### src/rtl/contadores_param.sv
// contadores_param: NUM_CH independent event counters with a registered,
// index-selected readout port driven by a two-state IDLE/READ FSM.
// SAT selects wrap (0) or saturate (1) on overflow; ovf flags are sticky.
// Optional build macro CLEAR_ON_READ_EN: a valid readout clears the channel
// being read (to 1 if that channel also pops in the same cycle).
module contadores_param #(
  parameter int NUM_CH = 5,
  parameter int CNT_W  = 5,
  parameter int IDX_W  = 3,
  parameter int SAT    = 0
) (
  input  logic              CLK,
  input  logic              reset,
  input  logic [NUM_CH-1:0] pop,
  input  logic              req,
  input  logic [IDX_W-1:0]  idx,
  output logic [CNT_W-1:0]  data,
  output logic              valid,
  output logic [NUM_CH-1:0] ovf,
  output logic              busy
);

  typedef enum logic {
    IDLE = 1'b0,
    READ = 1'b1
  } state_t;

  state_t state_reg, state_next;

  logic [CNT_W-1:0]  cnt_w [NUM_CH];
  logic [NUM_CH-1:0] rd_hit;
  logic [CNT_W-1:0]  data_reg, data_next;
  logic              valid_reg, valid_next;

  // One-hot match of the requested channel; all zero when idx is out of range
  always_comb begin
    rd_hit = '0;
    for (int i = 0; i < NUM_CH; i++) begin
      if (req && (idx == IDX_W'(i))) begin
        rd_hit[i] = 1'b1;
      end
    end
  end

  // Per-channel counter and sticky overflow flag
  for (genvar gi = 0; gi < NUM_CH; gi++) begin : g_ch
    logic [CNT_W-1:0] cnt_reg, cnt_next;
    logic             ovf_reg, ovf_next;
    logic             clr;

`ifdef CLEAR_ON_READ_EN
    assign clr = rd_hit[gi];
`else
    assign clr = 1'b0;
`endif

    // Next count: clear-on-read wins over a plain pop; overflow only on pop at all-ones
    always_comb begin
      cnt_next = cnt_reg;
      ovf_next = ovf_reg;
      if (clr) begin
        cnt_next = pop[gi] ? CNT_W'(1) : '0;
      end else if (pop[gi]) begin
        if (&cnt_reg) begin
          ovf_next = 1'b1;
          cnt_next = (SAT != 0) ? cnt_reg : '0;
        end else begin
          cnt_next = cnt_reg + 1'b1;
        end
      end
    end

    // Counter state register; reset discards any pop in the same cycle
    always_ff @(posedge CLK) begin
      if (reset) begin
        cnt_reg <= '0;
        ovf_reg <= 1'b0;
      end else begin
        cnt_reg <= cnt_next;
        ovf_reg <= ovf_next;
      end
    end

    assign cnt_w[gi] = cnt_reg;
    assign ovf[gi]   = ovf_reg;
  end

  // FSM next state and readout mux; readout uses the count before this edge
  always_comb begin
    state_next = state_reg;
    valid_next = 1'b0;
    data_next  = '0;
    case (state_reg)
      IDLE:    if (req)  state_next = READ;
      READ:    if (!req) state_next = IDLE;
      default: state_next = IDLE;
    endcase
    for (int i = 0; i < NUM_CH; i++) begin
      if (rd_hit[i]) begin
        valid_next = 1'b1;
        data_next  = cnt_w[i];
      end
    end
  end

  // State and registered readout; reset aborts any pending readout
  always_ff @(posedge CLK) begin
    if (reset) begin
      state_reg <= IDLE;
      data_reg  <= '0;
      valid_reg <= 1'b0;
    end else begin
      state_reg <= state_next;
      data_reg  <= data_next;
      valid_reg <= valid_next;
    end
  end

  assign data  = data_reg;
  assign valid = valid_reg;
  assign busy  = (state_reg == READ);

endmodule

### config.mk
export PLATFORM = asap7
export DESIGN_NAME = contadores_param
export DESIGN_NICKNAME = d
export VERILOG_FILES = /design/src/rtl/contadores_param.sv
export SDC_FILE = /design/constraint.sdc
export NUM_CORES = 1
export LEC_CHECK = 0
export BUFFER_PORTS_ARGS = -buffer_cell BUFx3_ASAP7_75t_R
export CAP_MARGIN = 20
export CORE_MARGIN = 1.2
export CORE_UTILIZATION = 57
export CORNER = TC
export CTS_CLUSTER_DIAMETER = 40
export DETAILED_ROUTE_END_ITERATION = 6
export PLACE_DENSITY = 0.8
export REMOVE_ABC_BUFFERS = 1
export SYNTH_ARGS = -nofsm -noshare
export SYNTH_HDL_FRONTEND = slang
export SYNTH_SLANG_ARGS = --single-unit
export TNS_END_PERCENT = 10
### constraint.sdc
# times in ps, capacitances in fF
create_clock -name CLK -period 235 [get_ports CLK]
set_input_delay 35.25 -clock CLK [delete_from_list [all_inputs] [get_ports CLK]]
set_output_delay 35.25 -clock CLK [all_outputs]
set_load 0.5 [all_outputs]
==> results of run 1 <==
-- per-stage QoR --
stage	area [um2]	power, mW	setup WS, ps	hold slack, ps	utilization (%)
finish	27.8	0.330	36.9	7.01	69.0
global route	27.8	0.339	32.0	6.00	69.0
CTS	27.7	0.331	37.8	0.977	68.8
detailed placement	27.0	0.242	39.8	53.5	67.1
global placement	27.0	0.241	42.6	53.0	67.1
floorplan	23.4	0.229	42.0	30.0	-
-- metal layers --
metal	vias up	GRT usage, %
M5	0	2.44
M2	818	12.3
M7	-	0
M6	0	0
M3	66	12.6
M4	16	2.45
M1	653	-
-- power groups by stage --
| stage | Clock, mW | Combinational, mW | Sequential (mW) |
|---|---|---|---|
| after CTS | 0.0966 | 0.0365 | 0.198 |
| after global placement | 0 | 0.0354 | 0.206 |
| after floorplan | 0 | 0.0229 | 0.206 |
| after global routing | 0.102 | 0.0387 | 0.198 |
| after detailed placement | 0 | 0.0361 | 0.206 |
| final | 0.0961 | 0.0366 | 0.198 |
-- critical path, cell delays in order, from the launching register on --
cell      delay [ps]
DFFHQNx1          74
OR4x1             54
XOR2x2            39
AND2x2            19
-- path summary, 6_finish.rpt --
path | to
worst min-delay path | g_ch[4].ovf_reg
worst max-delay path | g_ch[1].cnt_reg[3]
worst min register to register | g_ch[0].ovf_reg
worst max register to register | g_ch[1].cnt_reg[3]
-- cell type report --
type	instances	area [um2]	area share (%)
clock buffers	7	0.554	2.00
clock inverters	1	0.0729	0.263
inverters	26	1.24	4.46
multi-input cells	113	11.4	41.0
flip-flops and latches	37	10.8	38.9
well taps	46	1.34	4.83
repair buffers	27	2.39	8.61
-- what timing repair did --
| action | CTS | global route |
|---|---|---|
| gates resized for setup | 0 | 0 |
| endpoints found under the hold margin | 5 | 1 |
| hold buffers | 1 | 1 |
-- kinds of logic (layout without fill, tap and decap cells) --
logic type,Yosys count,in the layout,synth area share (%)
AND/OR/NAND/NOR,78,78,28.5
buffers and inverters,37,61,9.31
XOR/XNOR,7,7,4.59
flip-flops,37,37,44.2
AO/OA/AOI/OAI,28,28,13.5
-- cell usage in the layout (no fill, tap or decap), types with 2 or more instances in the layout --
cell / n
DFFHQNx1: 37
INVx1: 24
BUFx3: 24
NAND2x1: 21
AND3x1: 19
OR3x1: 12
AND2x2: 9
BUFx2: 8
OAI21x1: 7
NOR2x1: 7
OR4x1: 5
AOI21x1: 5
OA21x2: 5
XOR2x2: 5
AO32x1: 3
AO21x1: 3
OR2x2: 3
OA211x2: 2
XNOR2x2: 2
==> flow_summary.yaml, run 1 <==
outcome:
  status: "finished clean"
detailed_routing:
  drt-m2-wl_um: 141
  m3WireLength_um: 183
  first_pass_iters: 3
  wl_per_cell_um: 1.43
  m4WireLength_um: 27
  drt_iter0_markers: 14
  post-route-drc-count: 0
  antenna_left: 0
  vias: 1553
  via_per_inst: 6.04
  wl_um: 367
  routed.top_layer: "M5"
cells_and_area:
  final_cells: 257
  layout.nets: 221
  fill_cells: 202
  drive_gt1_share_pct: 31.8
  largest_reg_flops: 25
  antenna_cells: 0
  area_growth_pct: 13.6
logic_synthesis:
  synth-seq-cells: 37
  synth.avg_cell_area_um2: 0.131
  netlist.area_leader.share_pct: 44.2
  yosysMostFrequentCell: "DFFHQNx1"
  synth_area_leaders: "DFFHQNx1, NAND2x1, AND3x1, INVx1, OR3x1"
  yosys.area.top_type: "DFFHQNx1"
  yosysWarnings: 1
  synthFlopType: "DFFHQNx1"
  syn_area_um2: 24.4
  synth_common_cells: "DFFHQNx1, INVx1, NAND2x1"
  ys_seq_area_share_pct: 44.2
  async_flop_share_pct: 0
  ys_types: 27
  syn_inst: 187
placed_design:
  io_buffers: 22
  post-dp-hpwl_um: 288
  dp_cells: 247
  gp_congestion: 0.489
power:
  seq_power_share_pct: 59.8
  pwr-share-clk_pct: 29.1
  power_frac_comb_pct: 11.1
  powerDensity_mw_per_mm2: 11900
  ir_worst_vdd_v: 0.00396
  internal-power_uw: 246
  sw_frac_of_total_pct: 25.5
  p_switching_uw: 84.3
  leakagePower_nw: 24.8
critical_path:
  reg2regPathDepth: 3
  required_ps: 276
  end_kind: "flop"
  crit_start: "g_ch[1].cnt_reg[0]"
  arrival_ps: 239
  start_kind: "flop"
  critPathMaxFanout: 5
  worstReg2RegStart: "g_ch[1].cnt_reg[0]"
  r2r_slack_ps: 37
  crit_type: "flop to flop"
grt:
  grt_pass1_vias: 1511
  grt_pass1_wl_um: 620
  grt-ovfl-total: 0
  grtUsageTotal_pct: 6.12
  grt_start_max_net_pins: 22
flow_run:
  max_cap_viol_count: 0
floorplan:
  io_pins: 23
  fp-row-count: 23
  initial_core_util_pct: 60.7
  die_height_um: 8.95
  die_area_um2: 80.0
  coreArea_um2: 40.2
  fp.dieW_um: 8.95
clock_network:
  cts_tree: "done"
  cts_sinks: 37
  insertion_delay_ps: 54
  numCtsBuffers: 5
  post-cts-setup-buffers: 0
  root_buffer: "BUFx2"
  path_clk_slew_ps: 37
  clk_path_buf_depth: 2
  cts.htree.levels: 2
timing:
  hold_viol: 0
  worst_pin_slew_ps: 51.2
  finalCriticalPeriod_ps: 198
  maxSlewHeadroom_pct: 84.0
  skew_ps: 6.16
  fin_crit_sh_pct: 84.3
  rsz0062_at_grt: "false"
  setup_viol: 0
  max_freq_ghz: 5.05
  finalSetupTns_ps: 0
  drv_slew: 0
hold_path:
  holdCritPathClass: "primary input to flop"
  hold_depth: 3
  min-delay-start: "reset"
Note: power is estimated with default switching activity, not from simulation.
==> inputs of run 2 (changes only) <==
--- a/config.mk
+++ b/config.mk
@@ -5,14 +5,15 @@
 export SDC_FILE = /design/constraint.sdc
 export NUM_CORES = 1
 export LEC_CHECK = 0
+export ABC_AREA = 1
 export BUFFER_PORTS_ARGS = -buffer_cell BUFx3_ASAP7_75t_R
 export CAP_MARGIN = 20
 export CORE_MARGIN = 1.2
-export CORE_UTILIZATION = 57
+export CORE_UTILIZATION = 59
 export CORNER = TC
 export CTS_CLUSTER_DIAMETER = 40
 export DETAILED_ROUTE_END_ITERATION = 6
-export PLACE_DENSITY = 0.8
+export PLACE_DENSITY = 0.81
 export REMOVE_ABC_BUFFERS = 1
 export SYNTH_ARGS = -nofsm -noshare
 export SYNTH_HDL_FRONTEND = slang
==> constraint.sdc (replaced) <==
# times in ps, capacitances in fF
create_clock -name CLK -period 190 [get_ports CLK]
set_input_delay 28.5 -clock CLK [delete_from_list [all_inputs] [get_ports CLK]]
set_output_delay 28.5 -clock CLK [all_outputs]
set_load 0.5 [all_outputs]
==> run 2 against run 1 <==
  * Design area grew 23%
  * Sequential power rose by 21%
  * Die area up 10%
  * First-iteration DRC count grew to 3.2 times the previous value
  * Critical endpoint is now g_ch[1].cnt_reg[4]
==> flow_summary.yaml, run 2 <==
detailed_routing:
  wl_um: 437
  wl_per_cell_um: 1.33
  routed.top_layer: "M5"
  drt_iter0_markers: 45
  m4WireLength_um: 22
  vias: 1902
  antenna_left: 0
  post-route-drc-count: 0
  m3WireLength_um: 222
  via_per_inst: 5.78
  first_pass_iters: 3
  drt-m2-wl_um: 179
cells_and_area:
  drive_gt1_share_pct: 29.7
  area_growth_pct: 18.6
  final_cell_mix: "NOR2x1, INVx1, BUFx3"
  layout.nets: 290
  layout_commonest_cell: "NOR2x1"
  fill_cells: 255
  antenna_cells: 0
  final_cells: 329
  largest_reg_flops: 25
  final_util_pct: 73.2
clock_network:
  cts_sinks: 37
  numCtsBuffers: 5
  path_clk_slew_ps: 32
  root_buffer: "BUFx2"
  cts.htree.levels: 2
  cts_tree: "done"
  insertion_delay_ps: 51
  clk_path_buf_depth: 2
grt:
  grtUsageTotal_pct: 6.75
  grt-ovfl-total: 0
  grt_pass1_vias: 1862
  grt_pass1_wl_um: 777
  grt_start_max_net_pins: 12
critical_path:
  critPathMaxFanout: 3
  r2r_slack_ps: 9
  arrival_ps: 221
  crit_type: "flop to flop"
  end_kind: "flop"
  required_ps: 229
  start_kind: "flop"
logic_synthesis:
  ys_types: 21
  synth_fa_ha_area_share_pct: 0
  syn_inst: 236
  async_flop_share_pct: 0
  synthFlopType: "DFFHQNx1"
  synth-seq-cells: 37
  synth_compound_area_share_pct: 15.7
  synth-xor-area-share_pct: 0
  syn_area_um2: 28.8
  synth_comb_area_leader: "simple AND/OR/NAND/NOR gates"
  synth_area_leaders: "DFFHQNx1, NOR2x1, NAND3x1, AOI21x1, INVx1"
  yosys.area.top_type: "DFFHQNx1"
  yosysMostFrequentCell: "NOR2x1"
  synthSimpleGateAreaFrac_pct: 36.0
  synth.avg_cell_area_um2: 0.122
  ys_seq_area_share_pct: 37.5
  netlist.area_leader.share_pct: 37.5
  yosysWarnings: 1
  synth_common_cells: "NOR2x1, INVx1, DFFHQNx1"
power:
  powerDensity_mw_per_mm2: 12200
  leakagePower_nw: 30.3
  power_uw: 416
  ir_worst_vdd_v: 0.00311
placed_design:
  io_buffers: 22
  gp_congestion: 0.505
  dp_cells: 318
  post-dp-hpwl_um: 350
floorplan:
  fp-row-count: 25
  die_height_um: 9.39
  die_area_um2: 88.1
  io_pins: 23
  coreArea_um2: 46.7
  fp.dieW_um: 9.39
  initial_core_util_pct: 61.7
timing:
  hold_viol: 0
  whs_ps: 9.23
  maxSlewHeadroom_pct: 80.5
  fin_crit_sh_pct: 95.5
  worst_pin_slew_ps: 62.4
  max_freq_ghz: 5.51
  drv_slew: 0
  setup_viol: 0
  finalCriticalPeriod_ps: 181
  finalSetupTns_ps: 0
  rsz0062_at_grt: "false"
  skew_ps: 4.25
outcome:
  status: "finished clean"
flow_run:
  max_cap_viol_count: 0
hold_path:
  holdCritPathClass: "primary input to flop"
-- run 2: changes by cell type in the layout (fill, tap and decap cells not counted), sizes merged, moves of 15 or more --
cell and change:
NAND3 +15, NOR2 +36, INV +20, BUF +19
-- run 2: area by class of cell --
class                      count  area (um2)  area share (%)
sequential                    37        10.8            31.6
inverter                      47        2.17            6.36
tap                           50        1.46            4.27
multi-input combinational    142        15.0            44.0
clock buffer                   7       0.554            1.62
timing repair buffer          46        4.16            12.2
-- run 2: path summary, 6_finish.rpt --
| kind | endpoint | from | cells after the start |
|---|---|---|---|
| worst max-delay path | g_ch[1].cnt_reg[4] | g_ch[1].cnt_reg[0] | 6 |
| worst min-delay path | g_ch[0].cnt_reg[0] | pop[0] | 4 |
| worst max register to register | g_ch[1].cnt_reg[4] | g_ch[1].cnt_reg[0] | 6 |
| worst min register to register | g_ch[3].ovf_reg | g_ch[3].ovf_reg | 1 |
-- run 2: worst max-delay path, cell delays in order (launching register included) --
cell and delay [ps]:
DFFHQNx1 59, INVx1 17, AND3x2 36, NAND2x2 13, NOR2x1 18, NOR2x1 15
NOR2x1 12
-- run 2: per-stage QoR --
stage	setup WS (ps)	area, um2
CTS	6.02	33.9
finish	8.50	34.2
global route	0.223	34.2
detailed placement	6.48	33.2
floorplan	-4.27	27.9
global placement	6.94	33.2
-- run 2: power by group --
group / switching [mW] / internal [mW] / total, mW
logic: 0.0351 / 0.0277 / 0.0628
registers: 0.00398 / 0.236 / 0.240
clock network: 0.0716 / 0.0417 / 0.113
total: 0.111 / 0.305 / 0.416
-- run 2: per-layer routing --
metal  track usage (%)  vias to the layer above
M5                2.17                        0
M2                14.7                     1003
M3                13.9                       62
M1                   -                      819
M7                   0                        -
M4                1.94                       18
M6                   0                        0
-- run 2: repair_timing --
| item | in CTS | in global routing |
|---|---|---|
| setup endpoints to repair | 0 | 5 |
| gates resized for setup | 0 | 6 |
| setup buffers | 0 | 1 |
| hold endpoints to repair | 3 | 1 |
| hold buffers | 2 | 1 |
-- run 2: cell families (layout without fill, tap and decap cells) --
group,after synthesis,count (layout)
simple gates,99,99
compound gates,43,43
flops,37,37
buf+inv,57,100
==> inputs of run 3 (changes only) <==
--- a/config.mk
+++ b/config.mk
@@ -5,15 +5,14 @@
 export SDC_FILE = /design/constraint.sdc
 export NUM_CORES = 1
 export LEC_CHECK = 0
-export ABC_AREA = 1
 export BUFFER_PORTS_ARGS = -buffer_cell BUFx3_ASAP7_75t_R
 export CAP_MARGIN = 20
 export CORE_MARGIN = 1.2
-export CORE_UTILIZATION = 59
+export CORE_UTILIZATION = 57
 export CORNER = TC
 export CTS_CLUSTER_DIAMETER = 40
 export DETAILED_ROUTE_END_ITERATION = 6
-export PLACE_DENSITY = 0.81
+export PLACE_DENSITY = 0.8
 export REMOVE_ABC_BUFFERS = 1
 export SYNTH_ARGS = -nofsm -noshare
 export SYNTH_HDL_FRONTEND = slang
==> run 3 against run 2 <==
  * Non-clock buffer count shrank 2
  * Sequential cell count is the same
  * Highest routed layer unchanged
  * Power shrank 1.3%
  * Wire length decreased by 8.2%
  * Die area fell by 9.1%
  * Sequential share of layout area is 5.5 points higher
  * First-iteration DRC count shrank 89%
  * Global-route usage about the same
  * Critical path depth down 3
  * Worst hold slack got worse by 4.0 ps
  * Fmax down 1.3%
  * Via count down 14%
==> flow_summary.yaml, run 3 (synthesis gave the netlist of run 1 again) <==
grt:
  grt_start_max_net_pins: 17
  grtUsageTotal_pct: 6.76
  grt_pass1_vias: 1648
  grt-ovfl-total: 0
  grt_pass1_wl_um: 695
cells_and_area:
  antenna_cells: 0
  fin_area_um2: 29.1
  layout.nets: 238
  final_cell_mix: "BUFx3, DFFHQNx1, INVx1"
  largest_reg_flops: 25
  area_growth_pct: 19.2
  drive_gt1_share_pct: 36.6
  final_util_pct: 72.4
  final_cells: 273
  layout_commonest_cell: "BUFx3"
power:
  leakagePower_nw: 27.1
  powerDensity_mw_per_mm2: 14100
  power_uw: 410
  ir_worst_vdd_v: 0.00525
timing:
  whs_ps: 5.27
  fin_crit_sh_pct: 96.8
  fin_ws_ps: 6.02
  drv_slew: 0
  hold_viol: 0
  rsz0062_at_grt: "false"
  maxSlewHeadroom_pct: 83.8
  setup_viol: 0
  skew_ps: 4.21
  finalSetupTns_ps: 0
  max_freq_ghz: 5.44
  finalCriticalPeriod_ps: 184
  worst_pin_slew_ps: 51.9
detailed_routing:
  via_per_inst: 5.99
  antenna_left: 0
  vias: 1635
  wl_um: 401
  drt_iter0_markers: 5
  post-route-drc-count: 0
  wl_per_cell_um: 1.47
  first_pass_iters: 2
critical_path:
  worstPathCellList: "OR4x1, XOR2x2, AND2x2"
  crit_type: "flop to flop"
  arrival_ps: 228
  start_kind: "flop"
  end_kind: "flop"
  timing.rr.end: "g_ch[3].cnt_reg[3]"
  cp_slowest_cell: "DFFHQNx1"
  required_ps: 234
  crit_start: "g_ch[3].cnt_reg[1]"
  r2r_slack_ps: 6
  worstReg2RegStart: "g_ch[3].cnt_reg[1]"
  worst_path_largest_cell_delay_ps: 63
  reg2regPathDepth: 3
  critPathMaxFanout: 4
floorplan:
  die_area_um2: 80.0
  initial_core_util_pct: 60.7
  fp-row-count: 23
  io_pins: 23
  die_height_um: 8.95
  fp.dieW_um: 8.95
  coreArea_um2: 40.2
clock_network:
  insertion_delay_ps: 52
  path_clk_slew_ps: 31
  post-cts-setup-buffers: 0
  root_buffer: "BUFx2"
  cts.htree.levels: 2
  clk_path_buf_depth: 2
  cts_tree: "done"
  numCtsBuffers: 5
  cts_sinks: 37
hold_path:
  min-delay-start: "reset"
  holdCritPathClass: "primary input to flop"
  hold_depth: 3
  min_to: "g_ch[4].ovf_reg"
placed_design:
  io_buffers: 22
  place_area_um2: 28.4
  post-dp-hpwl_um: 323
  gp_congestion: 0.497
  dp_cells: 264
  place_ws_ps: 5.48
flow_run:
  max_cap_viol_count: 0
outcome:
  status: "finished clean"
## run 3: cell count changes in the layout (fill, tap and decap cells not counted), moves of 5 or more
cell / previous run / this run
OR4x1: 0 / 5
AND3x1: 14 / 19
NOR2x1: 41 / 7
AND2x2: 1 / 9
AO21x1: 13 / 3
NOR3x1: 5 / 0
INVx2: 6 / 0
NAND2x1: 8 / 21
INVx1: 40 / 24
NAND3x1: 15 / 0
OR3x1: 0 / 12
XOR2x2: 0 / 5
AOI21x1: 17 / 5
AND3x2: 6 / 0
## run 3: power by group
part	internal [mW]	leakage, nW	total, mW	switching (mW)
Clock	0.0416	0.546	0.112	0.0700
Sequential	0.237	8.19	0.241	0.00370
Combinational	0.0302	18.4	0.0578	0.0276
## run 3: timing repair
| action | 4_1_cts | 5_1_grt |
|---|---|---|
| endpoints found under the setup margin | 0 | 0 |
| gates resized for setup | 0 | 0 |
| endpoints found under the hold margin | 6 | 0 |
| hold buffers | 2 | 0 |
## run 3: critical path: cells and delay by family (launching register included)
| kind | cells | cell delay, ps |
|---|---|---|
| xor+xnor | 1 | 40 |
| flops | 1 | 63 |
| simple gates | 2 | 73 |
## run 3: worst max path at each step
stage | slack, ps | to | cells past startpoint
final | 6 | g_ch[3].cnt_reg[3] | 3
after detailed placement | 5 | g_ch[3].cnt_reg[3] | 3
after global routing | 2 | g_ch[2].cnt_reg[3] | 3
after CTS | 7 | g_ch[3].cnt_reg[3] | 3
after global placement | 9 | g_ch[2].cnt_reg[3] | 3
after floorplan | -3 | g_ch[2].cnt_reg[3] | 3
## run 3: area by class of cell
| class | count | area [um2] |
|---|---|---|
| clock buffers | 7 | 0.554 |
| fillers | 230 | 11.1 |
| inverters | 26 | 1.24 |
| multi-input cells | 113 | 11.4 |
| flip-flops and latches | 37 | 10.8 |
| well taps | 46 | 1.34 |
| repair buffers | 44 | 3.82 |
## run 3: routing by layer
layer,wire (um),track usage (%),vias up,share of wire (%)
M7,0,0,-,0
M6,0,0,0,0
M5,14,2.50,0,3.5
M4,35,2.71,16,8.7
M3,194,13.8,76,48
M2,157,13.9,857,39
M1,-,-,686,-
